<file path="src/rtl/key_press_conditioner.sv">
// Push-button conditioner: synchronizes an active-low raw key, debounces it with a
// four-state FSM and emits registered press/release/long-press strobes and a press count.
module key_press_conditioner #(
  parameter int DEBOUNCE_CYCLES = 1000000,
  parameter int LONG_CYCLES     = 50000000
) (
  input  logic       MAX10_CLK1_50,
  input  logic       KEY0,
  input  logic       KEY1,
  output logic       key_level,
  output logic       press_pulse,
  output logic       release_pulse,
  output logic       long_pulse,
  output logic [7:0] press_count
);

  localparam int DW = $clog2(DEBOUNCE_CYCLES);
  localparam int LW = $clog2(LONG_CYCLES);

  localparam logic [DW-1:0] DB_LAST   = DW'(DEBOUNCE_CYCLES - 1);
  localparam logic [DW-1:0] DB_ONE    = DW'(1);
  localparam logic [LW-1:0] HOLD_LAST = LW'(LONG_CYCLES - 1);
  localparam logic [LW-1:0] HOLD_PRE  = LW'(LONG_CYCLES - 2);
  localparam logic [LW-1:0] HOLD_ONE  = LW'(1);

  typedef enum logic [1:0] {
    IDLE         = 2'd0,
    PRESS_WAIT   = 2'd1,
    HELD         = 2'd2,
    RELEASE_WAIT = 2'd3
  } state_e;

  state_e          state_q, state_d;
  logic            sync1_q;
  logic            k_s_q;
  logic [DW-1:0]   db_cnt_q, db_cnt_d;
  logic [LW-1:0]   hold_cnt_q, hold_cnt_d;
  logic            long_flag_q, long_flag_d;
  logic            key_level_q, key_level_d;
  logic            press_q, press_d;
  logic            release_q, release_d;
  logic            long_q, long_d;
  logic [7:0]      count_q, count_d;

  // KEY1 is active-low and asynchronous; invert before the two-flop synchronizer.
  always_ff @(posedge MAX10_CLK1_50 or negedge KEY0) begin
    if (!KEY0) begin
      sync1_q <= 1'b0;
      k_s_q   <= 1'b0;
    end else begin
      sync1_q <= ~KEY1;
      k_s_q   <= sync1_q;
    end
  end

  always_ff @(posedge MAX10_CLK1_50 or negedge KEY0) begin
    if (!KEY0) begin
      state_q     <= IDLE;
      db_cnt_q    <= '0;
      hold_cnt_q  <= '0;
      long_flag_q <= 1'b0;
      key_level_q <= 1'b0;
      press_q     <= 1'b0;
      release_q   <= 1'b0;
      long_q      <= 1'b0;
      count_q     <= 8'd0;
    end else begin
      state_q     <= state_d;
      db_cnt_q    <= db_cnt_d;
      hold_cnt_q  <= hold_cnt_d;
      long_flag_q <= long_flag_d;
      key_level_q <= key_level_d;
      press_q     <= press_d;
      release_q   <= release_d;
      long_q      <= long_d;
      count_q     <= count_d;
    end
  end

  always_comb begin
    state_d     = state_q;
    db_cnt_d    = db_cnt_q;
    hold_cnt_d  = hold_cnt_q;
    long_flag_d = long_flag_q;
    key_level_d = key_level_q;
    press_d     = 1'b0;
    release_d   = 1'b0;
    long_d      = 1'b0;
    count_d     = count_q;

    // Hold time runs through RELEASE_WAIT so a long press can still be reported
    // while a release is being debounced; a glitch back to HELD keeps it.
    if (state_q == HELD || state_q == RELEASE_WAIT) begin
      if (hold_cnt_q != HOLD_LAST) begin
        hold_cnt_d = hold_cnt_q + HOLD_ONE;
      end
      if (hold_cnt_q == HOLD_PRE && !long_flag_q) begin
        long_d      = 1'b1;
        long_flag_d = 1'b1;
      end
    end

    case (state_q)
      IDLE: begin
        if (k_s_q) begin
          state_d  = PRESS_WAIT;
          db_cnt_d = '0;
        end
      end
      PRESS_WAIT: begin
        if (!k_s_q) begin
          state_d = IDLE;
        end else if (db_cnt_q == DB_LAST) begin
          state_d     = HELD;
          press_d     = 1'b1;
          key_level_d = 1'b1;
          count_d     = count_q + 8'd1;
          hold_cnt_d  = '0;
          long_flag_d = 1'b0;
        end else begin
          db_cnt_d = db_cnt_q + DB_ONE;
        end
      end
      HELD: begin
        if (!k_s_q) begin
          state_d  = RELEASE_WAIT;
          db_cnt_d = '0;
        end
      end
      RELEASE_WAIT: begin
        if (k_s_q) begin
          state_d = HELD;
        end else if (db_cnt_q == DB_LAST) begin
          state_d     = IDLE;
          release_d   = 1'b1;
          key_level_d = 1'b0;
        end else begin
          db_cnt_d = db_cnt_q + DB_ONE;
        end
      end
      default: begin
        state_d = IDLE;
      end
    endcase
  end

  assign key_level     = key_level_q;
  assign press_pulse   = press_q;
  assign release_pulse = release_q;
  assign long_pulse    = long_q;
  assign press_count   = count_q;

endmodule

</file>
<file path="config.mk">
export PLATFORM = ihp-sg13g2
export DESIGN_NAME = key_press_conditioner
export DESIGN_NICKNAME = d
export VERILOG_FILES = /design/src/rtl/key_press_conditioner.sv
export SDC_FILE = /design/constraint.sdc
export NUM_CORES = 1
export LEC_CHECK = 0
export BUFFER_PORTS_ARGS = -buffer_cell sg13g2_buf_2
export CORE_ASPECT_RATIO = 0.7
export CORE_MARGIN = 24
export CORE_UTILIZATION = 65
export DETAILED_ROUTE_END_ITERATION = 7
export GPL_TIMING_DRIVEN = 0
export PLACE_DENSITY_LB_ADDON = 0.1
export SETUP_SLACK_MARGIN = 0.15
export SLEW_MARGIN = 20
export SYNTH_ARGS = -nofsm -noshare
export SYNTH_HDL_FRONTEND = slang
export SYNTH_SLANG_ARGS = --single-unit
</file>
<file path="constraint.sdc">
create_clock -name MAX10_CLK1_50 -period 2.6 [get_ports MAX10_CLK1_50]
set_clock_uncertainty 0.05 [all_clocks]
set_input_delay 0.13 -clock MAX10_CLK1_50 [delete_from_list [all_inputs] [get_ports MAX10_CLK1_50]]
set_output_delay 0.13 -clock MAX10_CLK1_50 [all_outputs]
set_load 0.01 [all_outputs]
</file>
==> parameters.txt, run 1 <==
Parameter                              Value

STA
  Sum Neg Setup Slack ... 0 ns
  Final-report max-slew violation count ... 0
  Worst Tran Pin Value ... 0.388 ns
  Shortest period the worst path allows ... 1.71 ns
  Final setup violation count ... 0
  Unrepaired setup endpoints after global routing ... no
  Share of the clock period used by the worst path ... 65.6%
  Pins over their fanout limit ... 1
  Maximum clock frequency ... 586 MHz
  Final worst hold slack ... 0.142 ns
  Max transition margin ... 84.5%
  Final Hold Viols ... 0
  Fin worst setup slack ... 0.894 ns

Placement
  Count of buffers inserted at the top-level ports ... 14
  Estimated wirelength of the detail-placed design ... 6730 um
  Pre-CTS setup slack ... 0.950 ns
  Routability congestion estimate ... 0.517
  Total cell area at the placement stage ... 5940 um2
  Placed insts ... 354

Synth
  XOR/XNOR Fraction of Synth Area ... 10.3%
  Share of synthesized area occupied by flip-flops and latches ... 54.6%
  Dominant cell type by area after synthesis ... sg13g2_dfrbpq_1
  Share of the synthesized area in compound gates (AO/OA/AOI/OAI) ... 4.20%
  Portion of synthesized cell area occupied by the leading cell type ... 54.6%
  Number of warnings reported in the yosys synthesis log ... 1
  Main combinational cell family by area after synthesis ... simple AND/OR/NAND/NOR gates
  Syn nets ... 322
  Total standard cell area after synthesis ... 5660 um2
  Average cell area after synthesis ... 17.7 um2
  Synthesized instance count ... 319
  Multiplexer area fraction after synthesis ... 0%
  Post-synthesis share of cell area spent on and, or, nand and nor gates ... 26.8%
  Leading cell types by total area after synthesis ... sg13g2_dfrbpq_1 (55%), sg13g2_nor2_1 (6.7%), sg13g2_xnor2_1 (6.2%), sg13g2_xor2_1 (4.1%), sg13g2_nand4_1 (3.3%)
  Number of different library cells in the post-synthesis netlist ... 29
  Synthesized flop and latch total ... 63

Worst setup path
  Kind of launch point of the worst setup path ... flip-flop
  Origin of the worst setup path ... hold_cnt_q[0]
  FF-to-FF Start ... hold_cnt_q[0]
  Worst Setup Path Type ... flip-flop to flip-flop
  Worst endpoint data arrival time ... 1.86 ns
  Maximum net fanout on the critical path ... 8
  Worst Setup End Kind ... flip-flop
  Worst path required time ... 2.75 ns

Pwr
  Power share of the sequential group ... 63.8%
  Internal power ... 1.79 mW
  Static leakage power ... 144 nW
  Total net switching power ... 282 uW
  Final Total Pwr ... 2.08 mW
  Logic gate share of total power ... 1.6%
  Clock Power Share ... 34.6%
  Pwr/cell area ... 327 nW/um2
  Switching share of power ... 13.6%
  Maximum VDD drop ... 2.55 mV

Detailed routing
  Routed wire length per instance ... 24.3 um
  1st-iter DRT viols ... 133
  DRC violation count after routing ... 0
  TritonRoute pass-1 iters ... 4
  Total length of routed wires ... 9070 um
  Total number of vias ... 2459
  Ratio of routed vias to standard cells ... 6.59
  Count of antenna-violating nets left after detailed routing ... 0

Hold path
  Type of the worst min-delay path ... flip-flop to flip-flop
  Hold Path Origin ... sync1_q

Floorplanning
  Number of top-level design ports ... 15
  Die extent in y ... 126 um
  Number of tap cells inserted ... 0
  Full die area ... 20100 um2
  Core box area ... 8000 um2
  Starting density of the core ... 70.7%
  Width of the chip ... 160 um
  Row count ... 19

Global route
  Initial antenna violation count ... 0
  Global-route wire length before repair ... 15200 um
  Metal3 track demand over resource ... 11.7%
  Overflow left after global routing ... 0
  Largest net degree at the start of global routing ... 17
  Global Route Metal4 Usage ... 0.0452%
  Metal2 global-route usage ... 15.1%
  Most utilized layer in the global route result ... Metal2
  Via count of the first global-routing pass ... 2547
  Global router's overall resource usage ... 6.63%

Clock tree
  CTS sink cnt ... 63
  Post-CTS setup buffer count ... 0
  CTS tree ... built
  Buffer levels on the longest clock path ... 2
  Worst-Skew Late Latency ... 0.33 ns
  Register clock-pin slew on the reported worst setup and hold paths ... 0.03 ns
  Number of H-tree levels ... 4
  Clock root buffer ... sg13g2_buf_4
  CTS Buf Count ... 17

Finish
  Final core utilization ... 79.4%
  Layout Cell Area excl Fill ... 6350 um2
  Layout overhead on the synthesized area ... 12.3%
  Share of cells above drive strength 1 ... 11.5%
  Post-route non-filler standard cell count ... 373
  Diodes inserted ... 0
  Number of nets in the finished design ... 377

Job
  Max_cap viols ... 0

Run status
  Result of the run ... complete, but fails checks
  Violated checks ... max-fanout violations
## power groups by stage
| stage | Combinational [mW] | Clock (mW) | Sequential, mW |
|---|---|---|---|
| after floorplan | 0.0123 | 0 | 1.34 |
| after global placement | 0.0276 | 0 | 1.34 |
| after detailed placement | 0.0334 | 0 | 1.34 |
| after CTS | 0.0343 | 0.726 | 1.32 |
| after global routing | 0.0388 | 0.772 | 1.32 |
| final | 0.0341 | 0.718 | 1.32 |
## final timing paths
kind,endpoint,slack (ns),depth (start not counted)
min in group asynchronous,press_count[7],0.27,3
worst min register to register,k_s_q,0.14,0
worst min-delay path,k_s_q,0.14,0
worst max register to register,hold_cnt_q[13],0.89,10
max in group asynchronous,press_count[0],1.68,5
worst max-delay path,hold_cnt_q[13],0.89,10
## cells in the final DEF, fill, tap and decap left out, drive strengths merged
| master | count |
|---|---|
| a21oi | 15 |
| inv | 16 |
| or3 | 2 |
| nor4 | 11 |
| nor3 | 15 |
| dlygate4sd3 | 1 |
| nand2b | 3 |
| and2 | 5 |
| dfrbpq | 63 |
| nor2 | 54 |
| and3 | 4 |
| or4 | 4 |
| xor2 | 16 |
| a22oi | 1 |
| buf | 64 |
| a21o | 1 |
| and4 | 5 |
| o21ai | 7 |
| nand4 | 17 |
| or2 | 2 |
| nor2b | 8 |
| xnor2 | 24 |
| a221oi | 1 |
| nand3 | 15 |
| nand2 | 19 |
## flip-flops by register name, indices dropped and copies added, names as in the netlist
name,cells
db_cnt_q,20
hold_cnt_q,26
k_s_q,1
key_level,1
long_flag_q,1
long_pulse,1
press_count,8
press_pulse,1
release_pulse,1
state_q,2
sync1_q,1
## layout make-up
class	instances	area [um2]
buffer	12	154
clock buffer	17	392
clock inverter	1	5.44
fill	304	1650
inverter	15	81.6
multi-input combinational	229	2340
sequential	63	3090
timing repair buffer	36	296
## routing by layer
layer	up-vias	routed length, um
Metal1	1248	-
Metal2	1101	4080
Metal3	99	4540
Metal4	11	408
Metal5	-	36
## synthesized netlist by cell type
cell,count
sg13g2_nor4_2,3
sg13g2_nand3_1,15
sg13g2_or2_1,2
sg13g2_nor2_2,2
sg13g2_buf_4,2
sg13g2_nand4_1,17
sg13g2_or4_1,4
sg13g2_xor2_1,16
sg13g2_or3_1,2
sg13g2_dfrbpq_1,63
sg13g2_nand2b_1,3
sg13g2_a21oi_1,15
sg13g2_nor3_1,15
sg13g2_nand2_1,19
sg13g2_and4_1,5
sg13g2_a21o_1,1
sg13g2_a22oi_1,1
sg13g2_xnor2_1,24
sg13g2_nor2b_1,8
sg13g2_nor2_1,52
sg13g2_buf_2,2
sg13g2_and2_1,5
sg13g2_a221oi_1,1
sg13g2_buf_1,5
sg13g2_nor4_1,8
sg13g2_buf_8,3
sg13g2_inv_1,15
sg13g2_o21ai_1,7
sg13g2_and3_1,4
## worst max-delay path, stage by stage (launching register included)
cell and delay (ns):
sg13g2_dfrbpq_1 0.24, sg13g2_and3_1 0.15, sg13g2_buf_1 0.15, sg13g2_nand3_1 0.11, sg13g2_buf_2 0.11, sg13g2_buf_1 0.15
sg13g2_buf_2 0.12, sg13g2_buf_1 0.15, sg13g2_nor3_1 0.16, sg13g2_xnor2_1 0.13, sg13g2_nor2_1 0.06
## kinds of logic (layout without fill, tap and decap cells)
family,count (synthesis),count (layout)
flip-flops,63,63
XOR/XNOR,40,40
AO/OA/AOI/OAI,25,25
AND/OR/NAND/NOR,164,164
buffers and inverters,27,81
## what timing repair did
action | CTS | global route
setup endpoints to repair | 0 | 0
hold buffers | 1 | 0
hold endpoints to repair | 1 | 0
gates resized for setup | 0 | 0
Power figures use the tool's default switching activity.
==> inputs of run 2 (changes only) <==
CORE_UTILIZATION = 54   (was 65)
clock period = 1.5 ns   (was 2.6 ns; I/O delays follow)
==> parameters.txt, run 2 (synthesized netlist as in run 1, its figures left out) <==
Parameter                              Value

Clock tree
  Clock root buffer ... sg13g2_buf_4
  Worst-Skew Late Latency ... 0.33 ns
  CTS tree ... built
  CTS sink cnt ... 63
  Buffer levels on the longest clock path ... 2
  Register clock-pin slew on the reported worst setup and hold paths ... 0.03 ns
  CTS Buf Count ... 17
  Number of H-tree levels ... 4

Floorplanning
  Number of top-level design ports ... 15
  Number of tap cells inserted ... 0
  Width of the chip ... 170 um
  Starting density of the core ... 55.8%
  Row count ... 22
  Full die area ... 22800 um2
  Die extent in y ... 134 um
  Core box area ... 10100 um2

STA
  Unrepaired setup endpoints after global routing ... yes
  Shortest period the worst path allows ... 1.32 ns
  Final setup violation count ... 0
  Worst Tran Pin Value ... 0.367 ns
  Pins over their fanout limit ... 1
  Max transition margin ... 85.4%
  Final-report max-slew violation count ... 0
  Maximum clock frequency ... 760 MHz
  Share of the clock period used by the worst path ... 87.7%
  Final Hold Viols ... 0
  Sum Neg Setup Slack ... 0 ns

Detailed routing
  Total length of routed wires ... 9620 um
  Sum of Metal4 wire segment lengths after detailed routing ... 201 um
  Routed wire length per instance ... 23.3 um
  Count of antenna-violating nets left after detailed routing ... 0
  Total number of vias ... 2439
  TritonRoute pass-1 iters ... 4
  Wl on Metal2 ... 4700 um
  1st-iter DRT viols ... 117
  Ratio of routed vias to standard cells ... 5.92
  Top Layer Used ... Metal4
  DRC violation count after routing ... 0
  Routed wl Metal3 ... 4710 um

Worst setup path
  Cell with the largest stage delay on the worst path ... sg13g2_dfrbpq_2
  FF-to-FF Start ... db_cnt_q[17]
  Worst Setup Path Type ... flip-flop to flip-flop
  Worst path required time ... 1.66 ns
  Worst endpoint data arrival time ... 1.47 ns
  Top Family by Delay on Critical Path ... simple AND/OR/NAND/NOR gates
  Origin of the worst setup path ... db_cnt_q[17]
  Largest incremental delay on the critical path ... 0.20 ns
  Kind of launch point of the worst setup path ... flip-flop
  Worst Setup End Kind ... flip-flop
  Number of buffers and inverters on the critical path ... 2
  Worst path cell trace ... nand3_1 -> nor4_2 -> buf_2 -> and4_1 -> buf_8 -> nand4_1 -> xnor2_1
  Maximum net fanout on the critical path ... 7

Finish
  Commonest non-fill, non-tap cell in the layout ... sg13g2_nor2_1
  Diodes inserted ... 0
  Area of all sequential standard cells ... 3120 um2
  Fill cell instance count of the final layout ... 473
  Multi-input logic area ... 2460 um2
  Most used cells in the layout excluding fill and tap cells ... sg13g2_nor2_1 (50), sg13g2_dfrbpq_1 (47), sg13g2_buf_1 (46)
  Number of nets in the finished design ... 416
  Largest Register ... hold_cnt_q
  Layout overhead on the synthesized area ... 24.3%
  Flip-flop count of the largest register after layout ... 26
  Final core utilization ... 69.3%
  Share of cells above drive strength 1 ... 23.1%

Placement
  Routability congestion estimate ... 0.495
  Estimated wirelength of the detail-placed design ... 6390 um
  Count of buffers inserted at the top-level ports ... 14

Pwr
  Static leakage power ... 241 nW
  Final Total Pwr ... 3.63 mW
  Pwr/cell area ... 516 nW/um2
  Maximum VDD drop ... 7.04 mV

Run status
  Violated checks ... max-fanout violations
  Result of the run ... complete, but fails checks

Global route
  Via count of the first global-routing pass ... 2477
  Initial antenna violation count ... 0
  Global router's overall resource usage ... 5.76%
  Largest net degree at the start of global routing ... 17
  Global-route wire length before repair ... 14900 um
  Overflow left after global routing ... 0

Hold path
  Type of the worst min-delay path ... input port to async pin

Job
  Max_cap viols ... 0
run 2: cell types whose count changed in the layout (fill, tap and decap cells not counted), moves of 4 or more:
cell / before / now
sg13g2_dfrbpq_1: 63 / 47
sg13g2_nor4_1: 8 / 1
sg13g2_buf_2: 16 / 23
sg13g2_nor3_2: 0 / 4
sg13g2_buf_1: 26 / 46
sg13g2_dfrbpq_2: 0 / 16
sg13g2_buf_8: 19 / 28
sg13g2_nor4_2: 3 / 10
sg13g2_nor3_1: 15 / 11
run 2: cell type report:
class	instances	share of cell area, %
plain buffers	12	2.79
clock buffers	17	5.57
clock inverters	1	0.0774
inverters	15	1.16
multi-input cells	229	35.0
flip-flops and latches	63	44.3
repair buffers	75	11.1
run 2: path summary, 6_finish.rpt:
| kind | to | slack (ns) | cells after the start |
|---|---|---|---|
| worst max register to register | press_count[3] | 0.18 | 7 |
| worst min-delay path | press_count[6] | 0.05 | 2 |
| worst max-delay path | press_count[3] | 0.18 | 7 |
| max in group asynchronous | press_count[3] | 0.80 | 4 |
| worst min register to register | k_s_q | 0.14 | 0 |
| min in group MAX10_CLK1_50 | k_s_q | 0.14 | 0 |
run 2: power by group:
group	internal, mW	switching, mW
registers	2.29	0.00766
clock network	0.803	0.465
logic	0.0203	0.0412
run 2: metrics by stage:
stage          setup slack, ns  hold WS, ns  std cells  instance area [um2]
3_5_place_dp            -0.127        0.134        355                 5940
3_3_place_gp            0.0452        0.134        333                 5780
6_report                 0.184       0.0484        412                 7030
4_1_cts                  0.130       0.0408        383                 6530
5_1_grt                 0.0671       0.0384        412                 7030
2_1_floorplan            0.259       0.0758        319                 5660
run 2: timing repair:
| action | 4_1_cts | 5_1_grt |
|---|---|---|
| hold endpoints to repair | 1 | 0 |
| setup buffers | 9 | 29 |
| gates cloned | 0 | 0 |
| gates resized for setup | 22 | 43 |
| hold buffers | 1 | 0 |
| pin swaps | 8 | 35 |
| endpoints found under the setup margin | 43 | 51 |
run 2: routing by layer:
| layer | GRT usage (%) | vias to the layer above |
|---|---|---|
| Metal3 | 10.6 | 33 |
| Metal2 | 12.7 | 1079 |
| Metal5 | 0 | - |
| Metal1 | - | 1327 |
| Metal4 | 0 | 0 |
run 2: worst register-to-register path, stage by stage (launching register included):
cell and delay, ns:
sg13g2_dfrbpq_2 0.20, sg13g2_nand3_1 0.15, sg13g2_nor4_2 0.18, sg13g2_buf_2 0.13, sg13g2_and4_1 0.17, sg13g2_buf_8 0.09
sg13g2_nand4_1 0.12, sg13g2_xnor2_1 0.11
==> inputs of run 3 (changes only) <==
ABC_AREA = 1   (was not set)
HOLD_SLACK_MARGIN = 0.06   (was not set)
==> parameters.txt, run 3 <==
Parameter                              Value

Job
  Max_cap viols ... 0

Floorplanning
  Number of tap cells inserted ... 0
  Die extent in y ... 132 um
  Starting density of the core ... 57.1%
  Core box area ... 9450 um2
  Row count ... 21
  Full die area ... 22000 um2
  Width of the chip ... 167 um
  Number of top-level design ports ... 15

Detailed routing
  Sum of Metal4 wire segment lengths after detailed routing ... 545 um
  Wl on Metal2 ... 5670 um
  TritonRoute pass-1 iters ... 4
  Count of antenna-violating nets left after detailed routing ... 0
  Ratio of routed vias to standard cells ... 6.22
  Total length of routed wires ... 11900 um
  DRC violation count after routing ... 0
  Total number of vias ... 2996
  Routed wl Metal3 ... 5690 um
  1st-iter DRT viols ... 187
  Routed wire length per instance ... 24.7 um

Finish
  Diodes inserted ... 0
  Most used cells in the layout excluding fill and tap cells ... sg13g2_buf_1 (72), sg13g2_dfrbpq_1 (51), sg13g2_buf_2 (41)
  Layout Cell Area excl Fill ... 7620 um2
  Flip-flop count of the largest register after layout ... 26
  Layout overhead on the synthesized area ... 41.3%
  Share of cells above drive strength 1 ... 36.7%
  Commonest non-fill, non-tap cell in the layout ... sg13g2_buf_1
  Largest Register ... hold_cnt_q
  Number of nets in the finished design ... 474

Synth
  Portion of synthesized cell area occupied by the leading cell type ... 57.2%
  Leading post-synthesis cells by instance count ... sg13g2_dfrbpq_1 (63), sg13g2_nor2_1 (55), sg13g2_inv_1 (50), sg13g2_nor3_1 (30), sg13g2_nand2_1 (27)
  Post-synth top flop ... sg13g2_dfrbpq_1
  Most frequent cell after synthesis ... sg13g2_dfrbpq_1
  Total standard cell area after synthesis ... 5390 um2
  Share of synthesized area occupied by flip-flops and latches ... 57.2%
  Average cell area after synthesis ... 16.1 um2
  Number of different library cells in the post-synthesis netlist ... 23
  Number of warnings reported in the yosys synthesis log ... 1
  Leading cell types by total area after synthesis ... sg13g2_dfrbpq_1 (57%), sg13g2_nor2_1 (7.4%), sg13g2_inv_1 (5.0%), sg13g2_nor3_1 (5.0%), sg13g2_nand2_1 (3.6%)
  Syn nets ... 338
  Synthesized flop and latch total ... 63
  Dominant cell type by area after synthesis ... sg13g2_dfrbpq_1
  Synthesized instance count ... 335

Clock tree
  CTS Buf Count ... 17
  Number of H-tree levels ... 4
  Worst-Skew Late Latency ... 0.33 ns
  Buffer levels on the longest clock path ... 2
  CTS tree ... built
  Register clock-pin slew on the reported worst setup and hold paths ... 0.03 ns
  CTS sink cnt ... 63
  Clock root buffer ... sg13g2_buf_4

Placement
  Routability congestion estimate ... 0.486
  Total cell area at the placement stage ... 5660 um2
  Count of buffers inserted at the top-level ports ... 14
  Estimated wirelength of the detail-placed design ... 6690 um

STA
  Worst Tran Pin Value ... 0.257 ns
  Fin worst setup slack ... -0.143 ns
  Pins over their fanout limit ... 1
  Final setup violation count ... 44
  Final Hold Viols ... 0
  Shortest period the worst path allows ... 1.64 ns
  Unrepaired setup endpoints after global routing ... yes
  Share of the clock period used by the worst path ... 110%
  Final-report max-slew violation count ... 0
  Sum Neg Setup Slack ... -2.50 ns
  Max transition margin ... 89.8%
  Maximum clock frequency ... 609 MHz

Global route
  Global-route wire length before repair ... 17600 um
  Global router's overall resource usage ... 6.87%
  Largest net degree at the start of global routing ... 17
  Initial antenna violation count ... 0
  Overflow left after global routing ... 0
  Via count of the first global-routing pass ... 2915

Pwr
  Pwr/cell area ... 505 nW/um2
  Maximum VDD drop ... 6.69 mV
  Static leakage power ... 183 nW

Worst setup path
  Worst endpoint data arrival time ... 1.81 ns
  Worst Setup Path Type ... flip-flop to flip-flop
  Kind of launch point of the worst setup path ... flip-flop
  Worst Setup End Kind ... flip-flop
  Maximum net fanout on the critical path ... 4
  Worst path required time ... 1.66 ns

Run status
  Result of the run ... complete, but fails checks
  Violated checks ... max-fanout violations, negative setup slack

Hold path
  Type of the worst min-delay path ... input port to async pin
run 3: changes by cell type in the layout (fill, tap and decap cells not counted), moves of 5 or more:
cell and change:
sg13g2_inv_1 +20, sg13g2_nor2_2 +27, sg13g2_nor3_2 +14, sg13g2_xor2_1 -13
sg13g2_a221oi_1 +5, sg13g2_buf_2 +18, sg13g2_nor2_1 -23, sg13g2_nand2_2 +11
sg13g2_a21oi_2 +5, sg13g2_inv_2 +10, sg13g2_buf_1 +26, sg13g2_nor4_2 -8
sg13g2_xnor2_1 -16
run 3: kinds of logic (layout without fill, tap and decap cells):
| kind of cell | count (synthesis) | in the layout | synth area share (%) |
|---|---|---|---|
| xor+xnor | 11 | 11 | 2.96 |
| flops | 63 | 63 | 57.2 |
| compound gates | 31 | 31 | 5.82 |
| buf+inv | 53 | 200 | 5.45 |
| simple gates | 177 | 177 | 28.5 |
run 3: layout make-up:
cell class / count / area [um2]
Buffer: 3 / 76.2
Clock buffer: 29 / 479
Clock inverter: 1 / 5.44
Fill cell: 331 / 1830
Inverter: 50 / 332
Multi-Input combinational cell: 219 / 2340
Sequential cell: 63 / 3110
Timing Repair Buffer: 117 / 1280
run 3: final timing paths:
check                       slack, ns  depth (start not counted)        endpoint           from
max in group asynchronous        0.72                          4     db_cnt_q[8]           KEY0
hold reg to reg                  0.14                          0           k_s_q        sync1_q
hold / removal                   0.11                          2      state_q[1]           KEY0
setup / recovery                -0.14                         12  hold_cnt_q[22]  hold_cnt_q[1]
setup reg to reg                -0.14                         12  hold_cnt_q[22]  hold_cnt_q[1]
min in group MAX10_CLK1_50       0.14                          0           k_s_q        sync1_q
run 3: power by group:
part | switching, mW | total (mW) | internal, mW
clock | 0.500 | 1.39 | 0.894
combinational | 0.0767 | 0.131 | 0.0543
sequential | 0.0123 | 2.32 | 2.31
total | 0.589 | 3.85 | 3.26
run 3: per-layer routing:
| metal | vias up | global-route usage, % | share of wire [%] |
|---|---|---|---|
| Metal1 | 1459 | - | - |
| Metal2 | 1445 | 15.4 | 48 |
| Metal3 | 90 | 12.3 | 48 |
| Metal4 | 2 | 0.0811 | 4.6 |
| Metal5 | - | 0 | 0.20 |
run 3: metrics by stage:
step / utilization (%) / setup slack, ns / hold slack [ns] / power (mW) / cells
global placement: 58.9 / -0.475 / 0.135 / 2.40 / 349
global route: 80.6 / -0.235 / 0.106 / 3.95 / 482
detailed placement: 59.9 / -0.522 / 0.136 / 2.41 / 362
floorplan: - / -0.172 / 0.0758 / 2.37 / 335
finish: 80.6 / -0.143 / 0.113 / 3.85 / 482
CTS: 75.3 / -0.106 / 0.105 / 3.83 / 460
run 3: critical path, cell delays in order (launching register included):
cell             delay [ns]
sg13g2_dfrbpq_2        0.19
sg13g2_nand3_1         0.14
sg13g2_nor2_2          0.09
sg13g2_nand3_1         0.13
sg13g2_nor3_2          0.12
sg13g2_nand2_2         0.08
sg13g2_nor2_2          0.08
sg13g2_nand3_1         0.14
sg13g2_nor3_2          0.12
sg13g2_buf_2           0.13
sg13g2_nand3_1         0.11
sg13g2_nor2b_2         0.12
sg13g2_nor2_2          0.04
run 3: timing repair:
action,CTS,global route
endpoints found under the setup margin,34,57
hold buffers,1,0
resized for setup,86,62
pin swaps,47,33
endpoints found under the hold margin,1,0
setup buffers,67,22
